==> src/rtl/quad_encoder.sv <==
// -----------------------------------------------------------------------------
// quad_encoder
//   Quadrature decoder for the motor shaft encoder. Each incoming channel
//   passes through a two-flop synchroniser and a run-length glitch filter.
//   The filtered A/B pair is decoded into a signed position count, a
//   direction flag and an illegal-transition counter.
//
//   The inputs and outputs have no handshake. encoder_count, enc_dir and
//   error_count are level outputs that are valid in every cycle.
//   illegal_step is a single-cycle strobe, and there is no back-pressure.
//
//   Optional feature: define ENCODER_INDEX_EN to add the index channel
//   (enc_i). A rising edge of the filtered index level captures the position
//   into index_count and sets the sticky index_seen flag.
// -----------------------------------------------------------------------------
module quad_encoder #(
   parameter int FILTER_LEN  = 4,   // accepted after this many stable samples (1..255)
   parameter int COUNT_WIDTH = 64   // two's complement position width
) (
   input  logic                   CLK,
   input  logic                   resetn,
   input  logic                   enc_a,
   input  logic                   enc_b,
`ifdef ENCODER_INDEX_EN
   input  logic                   enc_i,
`endif
   input  logic                   clear,
   output logic [COUNT_WIDTH-1:0] encoder_count,
   output logic                   enc_dir,
   output logic                   illegal_step,
   output logic [7:0]             error_count
`ifdef ENCODER_INDEX_EN
   ,
   output logic [COUNT_WIDTH-1:0] index_count,
   output logic                   index_seen
`endif
);

   // Channel numbering inside the shared sync/filter arrays.
   localparam int CH_A = 0;
   localparam int CH_B = 1;
`ifdef ENCODER_INDEX_EN
   localparam int CH_I = 2;
   localparam int NCH  = 3;
`else
   localparam int NCH  = 2;
`endif

   // The filter counter resets when the sample returns to the accepted level.
   // The channel accepts the new level on its FILTER_LEN-th consecutive
   // differing sample.
   localparam logic [7:0] FILT_LAST = 8'(FILTER_LEN - 1);

   // Priming waits for FILTER_LEN + 2 quiet samples. The two extra samples
   // cover the synchroniser flops, which hold reset zeros rather than genuine
   // input samples just after reset. This keeps a non-zero resting level from
   // being decoded as a step once priming is done.
   localparam logic [8:0] PRIME_LAST = 9'(FILTER_LEN + 1);

   localparam logic [COUNT_WIDTH-1:0] CNT_ONE = COUNT_WIDTH'(1);

   // ---------------------------------------------------------------------------
   // Input gathering
   // ---------------------------------------------------------------------------
   logic [NCH-1:0] raw;

`ifdef ENCODER_INDEX_EN
   assign raw = {enc_i, enc_b, enc_a};
`else
   assign raw = {enc_b, enc_a};
`endif

   // ---------------------------------------------------------------------------
   // Synchroniser
   // ---------------------------------------------------------------------------
   logic [NCH-1:0] sync1;
   logic [NCH-1:0] sync2;

   // Two-flop synchroniser per channel; sync2 is the first usable sample.
   always_ff @(posedge CLK or negedge resetn) begin
      if (!resetn) begin
         sync1 <= '0;
         sync2 <= '0;
      end else begin
         sync1 <= raw;
         sync2 <= sync1;
      end
   end

   // ---------------------------------------------------------------------------
   // Glitch filter
   // ---------------------------------------------------------------------------
   logic [NCH-1:0] acc;
   logic [NCH-1:0] acc_nx;
   logic [7:0]     filt_cnt    [NCH];
   logic [7:0]     filt_cnt_nx [NCH];

   // Per-channel run-length filter: count consecutive samples that differ from
   // the accepted level, and accept the level when the run reaches FILTER_LEN.
   always_comb begin
      acc_nx = acc;
      for (int c = 0; c < NCH; c++) begin
         filt_cnt_nx[c] = '0;
         if (sync2[c] != acc[c]) begin
            if (filt_cnt[c] == FILT_LAST) begin
               acc_nx[c] = sync2[c];
            end else begin
               filt_cnt_nx[c] = filt_cnt[c] + 8'd1;
            end
         end
      end
   end

   // Filter state registers.
   always_ff @(posedge CLK or negedge resetn) begin
      if (!resetn) begin
         acc <= '0;
         for (int c = 0; c < NCH; c++) begin
            filt_cnt[c] <= '0;
         end
      end else begin
         acc <= acc_nx;
         for (int c = 0; c < NCH; c++) begin
            filt_cnt[c] <= filt_cnt_nx[c];
         end
      end
   end

   // ---------------------------------------------------------------------------
   // Priming
   // ---------------------------------------------------------------------------
   logic       primed;
   logic [8:0] prime_cnt;
   logic       quiet_ab;
   logic       prime_load;

   assign quiet_ab   = (sync2[CH_A] == acc[CH_A]) && (sync2[CH_B] == acc[CH_B]);
   assign prime_load = !primed && quiet_ab && (prime_cnt == PRIME_LAST);

   // Wait until both A and B have rested at their accepted levels long enough,
   // then arm the decoder. Any disturbance before then restarts the wait.
   always_ff @(posedge CLK or negedge resetn) begin
      if (!resetn) begin
         primed    <= 1'b0;
         prime_cnt <= '0;
      end else if (!primed) begin
         if (!quiet_ab) begin
            prime_cnt <= '0;
         end else if (prime_cnt == PRIME_LAST) begin
            primed <= 1'b1;
         end else begin
            prime_cnt <= prime_cnt + 9'd1;
         end
      end
   end

   // ---------------------------------------------------------------------------
   // Decode
   // ---------------------------------------------------------------------------
   logic [1:0]             curr_ab;
   logic [1:0]             prev_ab;
   logic                   ab_moved;
   logic                   step_fwd;
   logic                   step_rev;
   logic                   step_bad;
   logic [COUNT_WIDTH-1:0] count_nx;

   assign curr_ab  = {acc[CH_A], acc[CH_B]};
   assign ab_moved = primed && (curr_ab != prev_ab);

   // Classify the {prev,curr} pair of the filtered {A,B}. Both bits changing
   // in the same cycle cannot be assigned a direction, so it is illegal.
   always_comb begin
      step_fwd = 1'b0;
      step_rev = 1'b0;
      step_bad = 1'b0;
      if (ab_moved) begin
         case ({prev_ab, curr_ab})
            4'b00_10, 4'b10_11, 4'b11_01, 4'b01_00: step_fwd = 1'b1;
            4'b10_00, 4'b11_10, 4'b01_11, 4'b00_01: step_rev = 1'b1;
            default:                                step_bad = 1'b1;
         endcase
      end
   end

   // Next position: clear overrides any step that lands in the same cycle,
   // and the arithmetic wraps naturally at COUNT_WIDTH bits.
   always_comb begin
      count_nx = encoder_count;
      if (clear) begin
         count_nx = '0;
      end else if (step_fwd) begin
         count_nx = encoder_count + CNT_ONE;
      end else if (step_rev) begin
         count_nx = encoder_count - CNT_ONE;
      end
   end

   // Decode register: position, direction, illegal strobe and error tally.
   always_ff @(posedge CLK or negedge resetn) begin
      if (!resetn) begin
         prev_ab       <= 2'b00;
         encoder_count <= '0;
         enc_dir       <= 1'b0;
         illegal_step  <= 1'b0;
         error_count   <= 8'd0;
      end else begin
         encoder_count <= count_nx;
         illegal_step  <= step_bad;
         if (step_fwd) begin
            enc_dir <= 1'b1;
         end else if (step_rev) begin
            enc_dir <= 1'b0;
         end
         if (step_bad && (error_count != 8'hFF)) begin
            error_count <= error_count + 8'd1;
         end
         if (prime_load || ab_moved) begin
            prev_ab <= curr_ab;
         end
      end
   end

`ifdef ENCODER_INDEX_EN
   // ---------------------------------------------------------------------------
   // Index capture
   // ---------------------------------------------------------------------------
   logic i_prev;
   logic i_rise;

   assign i_rise = acc[CH_I] && !i_prev;

   // Latch the post-update position on a rising filtered index; clear wipes it.
   always_ff @(posedge CLK or negedge resetn) begin
      if (!resetn) begin
         i_prev      <= 1'b0;
         index_count <= '0;
         index_seen  <= 1'b0;
      end else begin
         i_prev <= acc[CH_I];
         if (clear) begin
            index_count <= '0;
            index_seen  <= 1'b0;
         end else if (i_rise) begin
            index_count <= count_nx;
            index_seen  <= 1'b1;
         end
      end
   end
`endif

endmodule

==> config.mk <==
export PLATFORM = ihp-sg13g2
export DESIGN_NAME = quad_encoder
export DESIGN_NICKNAME = d
export VERILOG_FILES = /design/src/rtl/quad_encoder.sv
export SDC_FILE = /design/constraint.sdc
export NUM_CORES = 1
export LEC_CHECK = 0
export BUFFER_PORTS_ARGS = -buffer_cell sg13g2_buf_2
export CAP_MARGIN = 10
export CORE_MARGIN = 30
export CORE_UTILIZATION = 45
export DETAILED_ROUTE_END_ITERATION = 12
export GPL_TIMING_DRIVEN = 0
export PLACE_DENSITY = 0.68
export SLEW_MARGIN = 20
export SYNTH_ARGS = -nofsm -noshare
export SYNTH_HDL_FRONTEND = slang
export SYNTH_SLANG_ARGS = --single-unit
==> constraint.sdc <==
create_clock -name CLK -period 4 [get_ports CLK]
set_input_delay 0.8 -clock CLK [delete_from_list [all_inputs] [get_ports CLK]]
set_output_delay 0.8 -clock CLK [all_outputs]
set_load 0.01 [all_outputs]
==> ihp-sg13g2_excerpts/config.mk <==
# From ihp-sg13g2/config.mk (excerpt)
# A value set with ?= is a default, which the design's own settings replace.
export DONT_USE_CELLS += \
sg13g2_lgcp_1 \
sg13g2_sighold \
sg13g2_slgcp_1 \
sg13g2_dfrbp_2
export CORE_MARGIN ?= 17.5
export PLACE_DENSITY ?= 0.65
export MIN_ROUTING_LAYER    ?= Metal2
export MAX_ROUTING_LAYER    ?= Metal5
==> ihp-sg13g2_excerpts/tech.lef <==
# From ihp-sg13g2/lef/sg13g2_tech.lef (excerpt)
LAYER Metal2
  TYPE ROUTING ;
  DIRECTION VERTICAL ;
  PITCH 0.48 ;
  WIDTH 0.20 ;
END Metal2
LAYER Metal3
  TYPE ROUTING ;
  DIRECTION HORIZONTAL ;
  PITCH 0.42 ;
  WIDTH 0.20 ;
END Metal3
LAYER Metal4
  TYPE ROUTING ;
  DIRECTION VERTICAL ;
  PITCH 0.48 ;
  WIDTH 0.20 ;
END Metal4
LAYER Metal5
  TYPE ROUTING ;
  DIRECTION HORIZONTAL ;
  PITCH 0.42 ;
  WIDTH 0.20 ;
END Metal5
# From ihp-sg13g2/lef/sg13g2_stdcell.lef (excerpt)
SITE CoreSite
  CLASS CORE ;
  SIZE 0.48 BY 3.78 ;
END CoreSite
==> ihp-sg13g2_excerpts/setRC.tcl <==
# From ihp-sg13g2/setRC.tcl (excerpt)
# kohm/um and pF/um, for estimates until the routed wires are extracted.
set_layer_rc -layer Metal2 -resistance 2.53519E-03 -capacitance 1.69121E-04
set_layer_rc -layer Metal3 -resistance 1.54329E-03 -capacitance 1.82832E-04
set_layer_rc -layer Metal4 -resistance 6.31424E-04 -capacitance 1.66454E-04
set_layer_rc -layer Metal5 -resistance 6.84051E-04 -capacitance 8.57431E-05
set_wire_rc -signal -resistance 2.07259E-03 -capacitance 1.73072E-04
set_wire_rc -clock -resistance 2.48603E-03 -capacitance 1.44812E-04
==> ihp-sg13g2_excerpts/cells.lib <==
/* Excerpt of the cell library that the flow read, with its values unchanged. Cells: for some kinds
   of gate, the type with the most instances after synthesis of run 1. It also covers part of the
   worst setup path after layout of run 1. Delay tables are given for some arcs of that path. Of an
   arc's conditions, only those that set its delay on the path are kept. Further tables are
   examples, with their first few index points only. Other cells, attributes and tables are omitted.
   */
/* ihp-sg13g2/lib/sg13g2_stdcell_typ_1p20V_25C.lib */
library (sg13g2_stdcell_typ_1p20V_25C) {
  delay_model : table_lookup;
  capacitive_load_unit (1,pf);
  leakage_power_unit : "1pW";
  time_unit : "1ns";
  voltage_unit : "1V";
  input_threshold_pct_fall : 50;
  input_threshold_pct_rise : 50;
  nom_temperature : 25;
  nom_voltage : 1.2;
  output_threshold_pct_fall : 50;
  output_threshold_pct_rise : 50;
  slew_lower_threshold_pct_fall : 20;
  slew_lower_threshold_pct_rise : 20;
  slew_upper_threshold_pct_fall : 80;
  slew_upper_threshold_pct_rise : 80;
  operating_conditions (sg13g2_stdcell_typ_1p20V_25C) {
    process : 1;
    temperature : 25;
    voltage : 1.2;
  }
  power_lut_template (POWER_7x7ds1) {
    variable_1 : input_transition_time;
    variable_2 : total_output_net_capacitance;
  }
  lu_table_template (TIMING_DELAY_7x7ds1) {
    variable_1 : input_net_transition;
    variable_2 : total_output_net_capacitance;
  }
  power_lut_template (passive_POWER_7x1ds1) {
    variable_1 : input_transition_time;
  }
  cell (sg13g2_dfrbpq_1) {
    area : 48.9888;
    cell_leakage_power : 510.516;
    pin (Q) {
      direction : "output";
      function : "IQ";
      timing () {
        related_pin : "CLK";
        timing_sense : non_unate;
        timing_type : rising_edge;
        cell_fall (TIMING_DELAY_7x7ds1) {
          index_1 ("0.0186, 0.0966, 0.174, 0.3294, 0.6408, 1.263, 2.5074");
          index_2 ("0.001, 0.0234, 0.039, 0.0648, 0.108, 0.18, 0.3");
          values ( \
            "0.154285, 0.209118, 0.243731, 0.300859, 0.396453, 0.555453, 0.820278", \
            "0.191894, 0.246853, 0.281603, 0.338701, 0.434144, 0.593605, 0.857955", \
            "0.217177, 0.272107, 0.306819, 0.363899, 0.459339, 0.618299, 0.883161", \
            "0.253708, 0.308658, 0.343414, 0.400468, 0.495945, 0.654813, 0.919667", \
            "0.304544, 0.359502, 0.394272, 0.451322, 0.546755, 0.705678, 0.97054", \
            "0.373717, 0.428682, 0.463415, 0.520528, 0.615938, 0.774976, 1.03977", \
            "0.460282, 0.51517, 0.549932, 0.607023, 0.702482, 0.861511, 1.12629" \
          );
        }
      }
    }
    pin (CLK) {
      direction : "input";
      capacitance : 0.00276968;
      internal_power () {
        rise_power (passive_POWER_7x1ds1) {
          index_1 ("0.0186, 0.0966, 0.174");
          values ( \
            "0.0110468, 0.0106605, 0.0106869" \
          );
        }
      }
    }
    pin (D) {
      direction : "input";
      capacitance : 0.00141962;
    }
    pin (RESET_B) {
      direction : "input";
      capacitance : 0.00508666;
    }
    ff (IQ,IQN) {
      clear : "RESET_B'";
      clocked_on : "CLK";
      next_state : "D";
    }
  }
  cell (sg13g2_nand2_1) {
    area : 7.2576;
    cell_leakage_power : 81.2456;
    pin (Y) {
      direction : "output";
      function : "!(A*B)";
    }
    pin (A) {
      direction : "input";
      capacitance : 0.00288593;
    }
    pin (B) {
      direction : "input";
      capacitance : 0.00297812;
    }
  }
  cell (sg13g2_nor2_1) {
    area : 7.2576;
    cell_leakage_power : 82.9235;
    pin (Y) {
      direction : "output";
      function : "!(A+B)";
      timing () {
        related_pin : "B";
        timing_sense : negative_unate;
        timing_type : combinational;
        cell_fall (TIMING_DELAY_7x7ds1) {
          index_1 ("0.0186, 0.0966, 0.174, 0.3294, 0.6408, 1.263, 2.5074");
          index_2 ("0.001, 0.0234, 0.039, 0.0648, 0.108, 0.18, 0.3");
          values ( \
            "0.0219387, 0.0737406, 0.108211, 0.165142, 0.260506, 0.419373, 0.68405", \
            "0.0431965, 0.119781, 0.157191, 0.215366, 0.310773, 0.469518, 0.734276", \
            "0.0545436, 0.154157, 0.198188, 0.261703, 0.359724, 0.518755, 0.783124", \
            "0.0688692, 0.205559, 0.262306, 0.339533, 0.449556, 0.615191, 0.880689", \
            "0.0873237, 0.280785, 0.358076, 0.459941, 0.597672, 0.790102, 1.0737", \
            "0.10902, 0.384406, 0.495475, 0.63532, 0.822689, 1.06863, 1.40788", \
            "0.131103, 0.515321, 0.67762, 0.882984, 1.14255, 1.48329, 1.92656" \
          );
        }
      }
      internal_power () {
        related_pin : "B";
        rise_power (POWER_7x7ds1) {
          index_1 ("0.0186, 0.0966");
          index_2 ("0.001, 0.0234, 0.039");
          values ( \
            "0.00214703, 0.00254861, 0.00255102", \
            "0.00206685, 0.00230515, 0.00233929" \
          );
        }
      }
    }
    pin (A) {
      direction : "input";
      capacitance : 0.00304068;
    }
    pin (B) {
      direction : "input";
      capacitance : 0.00291906;
    }
  }
  cell (sg13g2_o21ai_1) {
    area : 9.072;
    cell_leakage_power : 126.64;
    pin (Y) {
      direction : "output";
      function : "!((A1+A2)*B1)";
    }
    pin (A1) {
      direction : "input";
      capacitance : 0.00337155;
    }
    pin (A2) {
      direction : "input";
      capacitance : 0.0033406;
    }
    pin (B1) {
      direction : "input";
      capacitance : 0.00320963;
    }
  }
  cell (sg13g2_xnor2_1) {
    area : 14.5152;
    pin (Y) {
      direction : "output";
      function : "!(A^B)";
      timing () {
        related_pin : "A";
        timing_sense : positive_unate;
        timing_type : combinational;
        when : "B";
        cell_fall (TIMING_DELAY_7x7ds1) {
          index_1 ("0.0186, 0.0966, 0.174, 0.3294, 0.6408, 1.263, 2.5074");
          index_2 ("0.001, 0.0234, 0.039, 0.0648, 0.108, 0.18, 0.3");
          values ( \
            "0.071193, 0.16795, 0.232227, 0.338121, 0.51493, 0.809684, 1.30039", \
            "0.106734, 0.203694, 0.26812, 0.374088, 0.551458, 0.84564, 1.33683", \
            "0.130174, 0.227612, 0.291968, 0.397946, 0.575111, 0.869976, 1.36067", \
            "0.163839, 0.262362, 0.326809, 0.43271, 0.609731, 0.904456, 1.39557", \
            "0.210486, 0.31224, 0.376005, 0.482153, 0.658833, 0.953468, 1.44452", \
            "0.269102, 0.378545, 0.442499, 0.54727, 0.723865, 1.01858, 1.50942", \
            "0.341313, 0.465667, 0.529794, 0.635591, 0.811128, 1.10565, 1.59615" \
          );
        }
      }
    }
    pin (A) {
      direction : "input";
      capacitance : 0.00562179;
    }
    pin (B) {
      direction : "input";
      capacitance : 0.00508831;
    }
  }
}
## The excerpt's cells in the synthesized netlist of run 1

Cells by type:

| library cell | number | area of all instances (um^2) |
|---|---|---|
| nor2_1 | 121 | 878.2 |
| dfrbpq_1 | 108 | 5,290.8 |
| o21ai_1 | 57 | 517.1 |
| nand2_1 | 57 | 413.7 |
| xnor2_1 | 37 | 537.1 |
| other types (33) | 600 | 6,839.8 |
| all cells | 980 | 14,476.6 |

## Worst setup path after layout of run 1, arc by arc

Loads are pin plus wire capacitance. Wire resistance can move a delay away from a plain table lookup.

| launch | value |
|---|---|
| path type | reg2reg |
| launch clock arrival | 0.2994 ns |

Arcs:

| library cell | pins | edges | input wire delay (ns) | input transition (ns) | output load (pF) | cell delay (ns) | output arrival (ns) |
|---|---|---|---|---|---|---|---|
| dfrbpq_1 | CLK to Q | rise to fall | 0.0000 | 0.0294 | 0.0089 | 0.1789 | 0.4782 |
| buf_8 | A to X | fall to fall | 0.0000 | 0.0362 | 0.0298 | 0.0814 | 0.5597 |
| xnor2_1 | A to Y | fall to fall | 0.0005 | 0.0266 | 0.0227 | 0.1684 | 0.7286 |
| nor3_2 | C to Y | fall to rise | 0.0005 | 0.1463 | 0.0390 | 0.2637 | 0.9928 |
| buf_8 | A to X | rise to rise | 0.0004 | 0.2783 | 0.0296 | 0.1541 | 1.1473 |
| buf_1 | A to X | rise to rise | 0.0002 | 0.0392 | 0.0553 | 0.2126 | 1.3600 |
| buf_8 | A to X | rise to rise | 0.0004 | 0.2295 | 0.0167 | 0.1375 | 1.4980 |
| buf_1 | A to X | rise to rise | 0.0000 | 0.0319 | 0.0626 | 0.2297 | 1.7277 |
| buf_8 | A to X | rise to rise | 0.0006 | 0.2588 | 0.0289 | 0.1493 | 1.8776 |
| buf_1 | A to X | rise to rise | 0.0000 | 0.0381 | 0.0594 | 0.2232 | 2.1008 |
| buf_2 | A to X | rise to rise | 0.0010 | 0.2458 | 0.0223 | 0.1685 | 2.2703 |
| buf_1 | A to X | rise to rise | 0.0001 | 0.0617 | 0.0476 | 0.2008 | 2.4712 |
| buf_2 | A to X | rise to rise | 0.0009 | 0.1988 | 0.0208 | 0.1548 | 2.6269 |
| buf_1 | A to X | rise to rise | 0.0002 | 0.0574 | 0.0641 | 0.2451 | 2.8722 |
| nor3_1 | A to Y | rise to fall | 0.0008 | 0.2646 | 0.0050 | 0.1105 | 2.9836 |
| o21ai_1 | A1 to Y | fall to rise | 0.0001 | 0.0743 | 0.0155 | 0.1902 | 3.1739 |
| xor2_1 | B to X | rise to rise | 0.0003 | 0.1825 | 0.0044 | 0.1489 | 3.3231 |
| nor2_1 | B to Y | rise to fall | 0.0000 | 0.0738 | 0.0051 | 0.0496 | 3.3728 |

| at the end point | value |
|---|---|
| data arrival time | 3.3728 ns |
| data required time | 4.1891 ns |
| setup slack | 0.8163 ns |

==> results of run 1 <==
==> sequential cells by signal (all words and copies together), names as in the netlist <==
signal / cells
encoder_count: 64
filt_cnt: 16
illegal_step: 1
acc: 2
primed: 1
prev_ab: 2
sync2: 2
enc_dir: 1
prime_cnt: 9
sync1: 2
error_count: 8
==> synth_stat cells (all sizes together) (32+ instances only) <==
| master | instances | share of area [%] |
|---|---|---|
| nor2 | 124 | 6.3 |
| buf | 110 | 9.4 |
| dfrbpq | 108 | 37 |
| nand2 | 59 | 3.0 |
| o21ai | 57 | 3.6 |
| a21oi | 54 | 3.6 |
| nand3 | 49 | 3.1 |
| nor4 | 45 | 3.8 |
| nand4 | 40 | 3.0 |
| nor3 | 38 | 2.5 |
| xnor2 | 37 | 3.7 |
| and2 | 32 | 2.0 |
==> worst max-delay path, stage by stage, from the launching register on <==
cell	delay [ns]
dfrbpq_1	0.18
buf_8	0.08
xnor2_1	0.17
nor3_2	0.26
buf_8	0.15
buf_1	0.21
buf_8	0.14
buf_1	0.23
buf_8	0.15
buf_1	0.22
buf_2	0.17
buf_1	0.20
buf_2	0.15
buf_1	0.25
nor3_1	0.11
o21ai_1	0.19
xor2_1	0.15
nor2_1	0.05
==> logic make-up after synthesis <==
family	count (synthesis)	share of synthesized area, %
AOI/OAI and AO/OA	143	9.85
xor gates and xnor gates	64	6.42
buffers and inverters	132	10.3
DFF	108	36.5
muxes	28	3.51
and+or+nand+nor	505	33.4
==> area by class of cell <==
class                           count  area share (%)
Clock inverter                      4           0.132
Sequential cell                   108            32.1
Timing Repair Buffer              147            7.34
Buffer                            110            8.30
Inverter                           22           0.728
Multi-Input combinational cell    740            46.8
Clock buffer                       17            4.55
==> per-stage QoR <==
stage | setup slack, ns | instance area, µm² | power [µW] | hold WS (ns) | instances
3_5_place_dp | 0.885 | 15700 | 3200 | 0.186 | 1127
2_1_floorplan | 2.26 | 14500 | 2830 | 0.184 | 980
6_report | 0.816 | 16500 | 4150 | 0.194 | 1148
3_3_place_gp | 1.58 | 15200 | 3160 | 0.184 | 1058
5_1_grt | 0.710 | 16500 | 4360 | 0.197 | 1148
4_1_cts | 0.893 | 16500 | 4130 | 0.194 | 1148
==> where the power goes <==
part	switching [µW]	internal (µW)
clock	319	603
combinational	912	690
sequential	41.0	1580
==> worst paths after layout <==
check / slack, ns / end / cells after the start / start
worst max-delay path: 0.82 / encoder_count[31] / 17 / acc[0]
worst min-delay path: 0.19 / sync2[1] / 0 / sync1[1]
worst max register to register: 0.82 / encoder_count[31] / 17 / acc[0]
worst min register to register: 0.19 / sync2[1] / 0 / sync1[1]
max in group asynchronous: 2.51 / acc[0] / 5 / resetn
min in group asynchronous: 0.85 / encoder_count[63] / 2 / resetn
==> per-layer routing <==
| layer | up-vias | wire length, µm |
|---|---|---|
| Metal1 | 3840 | - |
| Metal2 | 3658 | 16800 |
| Metal3 | 387 | 16100 |
| Metal4 | 29 | 2510 |
| Metal5 | - | 275 |
==> metrics, run 1 <==
crit path max fanout 8; peak supply drop 14.2 mV; shortest period the worst path allows approximately 3.2 ns; max-fanout violation count 1; core area about 0.032 mm²; Metal3 GRT Util around an eighth; Vert. Die Dim 239 µm; Die W approximately 240 µm; Tapcells 0; # port buffers 78; Post-synth top flop dfrbpq_1; grt Metal4 use less than 1%; Post-Synthesis Cells about 1000; Worst setup SP type flip-flop; syn_area_per_cell 14.8 µm²; Clk Latency, worst-skew pair between 0.3 and 0.4 ns; root buffer cell buf_8; sequential fraction of the synthesis area a little over a third; Register Area between 0.005 and 0.006 mm²; # rows 47; Req. time, crit path approximately 4.2 ns; most common cell after layout, fill and taps aside buf_1; vias in the first global route 7808; max_cap viols 0; initial antenna violation count 0; Synth Warn # 1; DRC viols 0; setup total negative slack 0 ns; post-route ant nets 0; NumNets Final 1151; Hold Path Class reg -> reg; drt total wl approximately 36 mm; P_leak between 1 and 1.5 µW; failing checks max-fanout violations; PostCTS Resize Cnt 0; register clock-pin slew on the reported worst setup and hold paths around 0.030 ns; postcts setup bufs 0; largest net degree at the start of global routing 17; GPL Wtd Cong 0.525; Area growth syn-to-layout 13.7%; max-slew violations 0; antenna cell count 0; #FFs+latches synth between 100 and 150; Longest Clk Path Bufs 2; clk_skew ~0.013 ns; most frequent cells in the layout buf_1 (123), nor2_1 (121), dfrbpq_1 (108); status complete, but fails checks; grt peak-use layer Metal2; f_max about 310 MHz; multi-input logic area approximately 0.0077 mm²; first-pass GRT wire length about 54 mm; Hold Buf Count CTS 0; overall routing resource usage 8.15%; CTS Sinks around 110; Setup-failing EPs final 0; dpl hpwl 28.3 mm; Post-Syn Nets approximately 990; measured slew at the worst slew-check pin 0.400 ns; routed vias 7914; DIE AREA approximately 0.057 mm²; CTS tree built; Layout Utilization 51.7%; IO Count 79; Overflow after GRT 0; library cells used by synthesis 38; GR Util Metal2 between 10% and 20%; endpoints failing hold 0; vias per cell approximately 6.9; DR WL/cell between 30 and 40 µm; post-route clock period utilization roughly four fifths; fraction of layout cells with a size suffix above 1 roughly 15%; crit path DAT 3.37 ns; Slew headroom a little over four fifths; power per standard cell area approximately 250 mW/mm²; Setup crit end kind flip-flop; First DRT Iteration DRCs between 500 and 600; # fillers about 1900; Starting Density a little under half; Crit Path Category reg -> reg; clock buffers created by TritonCTS 17; H-tree depth 4; DRT Pass-1 Iters 4; RSZ-0062 raised after global routing no; post-synthesis cell area ~0.014 mm²
No activity file was read; power rests on OpenSTA's default activity.
==> run 2: changes to the inputs <==
--- a/config.mk
+++ b/config.mk
@@ -5,13 +5,14 @@
 export SDC_FILE = /design/constraint.sdc
 export NUM_CORES = 1
 export LEC_CHECK = 0
+export ABC_AREA = 1
 export BUFFER_PORTS_ARGS = -buffer_cell sg13g2_buf_2
 export CAP_MARGIN = 10
 export CORE_MARGIN = 30
 export CORE_UTILIZATION = 45
 export DETAILED_ROUTE_END_ITERATION = 12
 export GPL_TIMING_DRIVEN = 0
-export PLACE_DENSITY = 0.68
+export PLACE_DENSITY = 0.71
 export SLEW_MARGIN = 20
 export SYNTH_ARGS = -nofsm -noshare
 export SYNTH_HDL_FRONTEND = slang
==> constraint.sdc (replaced) <==
create_clock -name CLK -period 2.55 [get_ports CLK]
set_input_delay 0.51 -clock CLK [delete_from_list [all_inputs] [get_ports CLK]]
set_output_delay 0.51 -clock CLK [all_outputs]
set_load 0.01 [all_outputs]
==> run 2 against run 1 <==
Cell count up 29%. Highest routed layer unchanged. The flow finishes with violations (max-fanout violations, negative setup slack). Clock power rose by 58%. Largest cell class unchanged. Routed wire length is 5.1% higher. Via count is 15% higher.
==> metrics, run 2 <==
First DRT Iteration DRCs 634; Post-synth top flop dfrbpq_1; Setup-failing EPs final 39; # port buffers 78; crit path DAT 3.52 ns; #FFs+latches synth 108; library cells used by synthesis 29; vias per cell approximately 6.2; status complete, but fails checks; clk_skew around 0.0054 ns; Setup crit end kind flip-flop; overall routing resource usage between 8 and 9%; H-tree depth 4; largest area contributor in the netlist dfrbpq_1; Tot Pwr between 8000 and 9000 µW; Req. time, crit path 2.73 ns; most frequent cells in the layout buf_1 (242), inv_1 (184), o21ai_1 (144); Tapcells 0; # fillers 1364; Biggest register encoder_count; NumNets Final roughly 1500; P_leak 0.841 µW; post-route ant nets 0; register clock-pin slew on the reported worst setup and hold paths 0.03 ns; sequential fraction of the synthesis area about two fifths; RSZ-0062 raised after global routing yes; dpl hpwl 22.9 mm; clock buffers created by TritonCTS 17; Metal3 wire len ~15 mm; Crit Path Category reg -> reg; DR WL/cell roughly 25 µm; Clk Latency, worst-skew pair 0.30 ns; CTS Sinks 108; CTS tree built; initial antenna violation count 0; Slew headroom approximately nine tenths; Post-Synthesis Cells approximately 1100; top post-synthesis cells by area dfrbpq_1 (39%), a21oi_1 (10%), o21ai_1 (9.6%); Metal2 WL between 15 and 20 mm; final design area excluding fillers ~0.019 mm²; drt total wl approximately 38 mm; max_cap viols 0; CP max stage cell dfrbpq_2; failing checks max-fanout violations, negative setup slack; DRT Pass-1 Iters 5; endpoints failing hold 0; fraction of layout cells with a size suffix above 1 between 20 and 30%; IO Count 79; Post-Syn Nets between 1000 and 1500; peak supply drop 11.7 mV; Synth Warn # 1; post-route clock period utilization 131%; multi-input logic area 0.00750 mm²; syn_area_per_cell around 13 µm²; Synth top cells by count inv_1 (192), a21oi_1 (155), o21ai_1 (144); Starting Density 46.2%; largest registers encoder_count: 64 flops, filt_cnt: 16 flops, prime_cnt: 9 flops; post-synthesis cell area 0.0136 mm²; setup total negative slack -16.47 ns; post-route setup slack -0.789 ns; routed vias approximately 9000; shortest period the worst path allows between 3 and 4 ns; Hold Path Class reg -> reg; Layout Cells excl Fill 1478; Die W between 200 and 250 µm; most frequent cell after synthesis inv_1; # rows between 40 and 50; largest net degree at the start of global routing 17; Max Used Layer Metal5; root buffer cell buf_8; Hold Buf Count CTS 0; f_max 299 MHz; vias in the first global route between 8000 and 9000; Worst setup SP type flip-flop; Register Area 0.00530 mm²; Overflow after GRT 0; Worst path most repeated cell buf_1; Worst path max stage delay roughly 0.2 ns; first-pass GRT wire length between 50 and 60 mm; most common cell after layout, fill and taps aside buf_1; core area between 0.02 and 0.03 mm²; GPL Wtd Cong 0.507; crit path max fanout 5; measured slew at the worst slew-check pin ~0.3 ns; Largest register FFs 64; antenna cell count 0; Post-DP Area between 0.01 and 0.015 mm²; DIE AREA 0.0547 mm²; max-slew violations 0; Area growth syn-to-layout 39.6%; post-synth top area share between 30 and 40%; max-fanout violation count 1; Vert. Die Dim about 230 µm; DRC viols 0; Cells after DPL 1207; Longest Clk Path Bufs 2; power per standard cell area 455 mW/mm²; Metal4 WL post-DR between 3 and 4 mm
==> run 2: changes by cell type in the layout (fill, tap and decap cells not counted), sizes merged, moves of 17 or more <==
| cell | before | now |
|---|---|---|
| inv | 26 | 197 |
| buf | 274 | 419 |
| a21oi | 54 | 156 |
| o21ai | 57 | 144 |
| nand2 | 59 | 145 |
| nor4 | 45 | 4 |
| nand4 | 40 | 4 |
| mux2 | 28 | 2 |
| xnor2 | 37 | 63 |
| or3 | 23 | 0 |
| xor2 | 27 | 6 |
| and2 | 32 | 12 |
| nor3 | 38 | 20 |
| nand3 | 49 | 32 |
==> run 2: path summary, 6_finish.rpt <==
| path | startpoint | to | slack, ns | depth (start not counted) |
|---|---|---|---|---|
| worst max register to register | acc[0] | encoder_count[16] | -0.79 | 39 |
| worst min register to register | sync1[0] | sync2[0] | 0.19 | 0 |
| worst min-delay path | sync1[0] | sync2[0] | 0.19 | 0 |
| max in group asynchronous | resetn | filt_cnt[2] | 0.92 | 6 |
| worst max-delay path | acc[0] | encoder_count[16] | -0.79 | 39 |
| min in group asynchronous | resetn | encoder_count[53] | 0.76 | 3 |
==> run 2: routing by layer <==
layer | track usage [%] | vias up
Metal5 | 0.0633 | -
Metal4 | 0.852 | 16
Metal3 | 13.1 | 664
Metal2 | 22.5 | 4078
Metal1 | - | 4351
==> run 2: through the flow <==
stage	hold slack, ns	setup WS (ns)	utilization (%)
floorplan	0.184	-0.272	-
global placement	0.184	-0.732	48.9
detailed placement	0.186	-3.28	50.0
CTS	0.197	-0.580	63.5
global route	0.197	-0.975	64.5
finish	0.193	-0.789	64.5
==> run 2: critical path, delay by kind of cell (launching register included) <==
kind	cells	cell delay [ns]
XOR/XNOR	1	0.13
flip-flops	1	0.20
buffers and inverters	24	1.78
AND/OR/NAND/NOR	10	0.79
AO/OA/AOI/OAI	4	0.32
==> run 2: where the power goes <==
part	total, µW	switching, µW	internal (µW)
Sequential	2560	76.4	2480
Combinational	4630	2380	2240
Clock	1460	515	945
==> run 2: repair_timing <==
item,4_1_cts,5_1_grt
setup buffers,277,71
resized for setup,192,86
setup endpoints to repair,47,46
pin swaps,53,32
==> run 2: area by class of cell <==
type | instances | share of cell area, %
multi-input combinational | 754 | 39.5
sequential | 108 | 27.9
inverter | 193 | 5.65
timing repair buffer | 376 | 19.8
clock inverter | 4 | 0.115
clock buffer | 17 | 3.94
buffer | 26 | 3.10
==> run 2: kinds of logic (layout without fill, tap and decap cells) <==
logic type	Yosys count	count (layout)	synth area share, %
and+or+nand+nor	379	379	23.1
AOI/OAI and AO/OA	304	304	20.4
buffers and inverters	221	616	10.0
DFF	108	108	38.9
xor gates and xnor gates	69	69	7.36
muxes	2	2	0.267
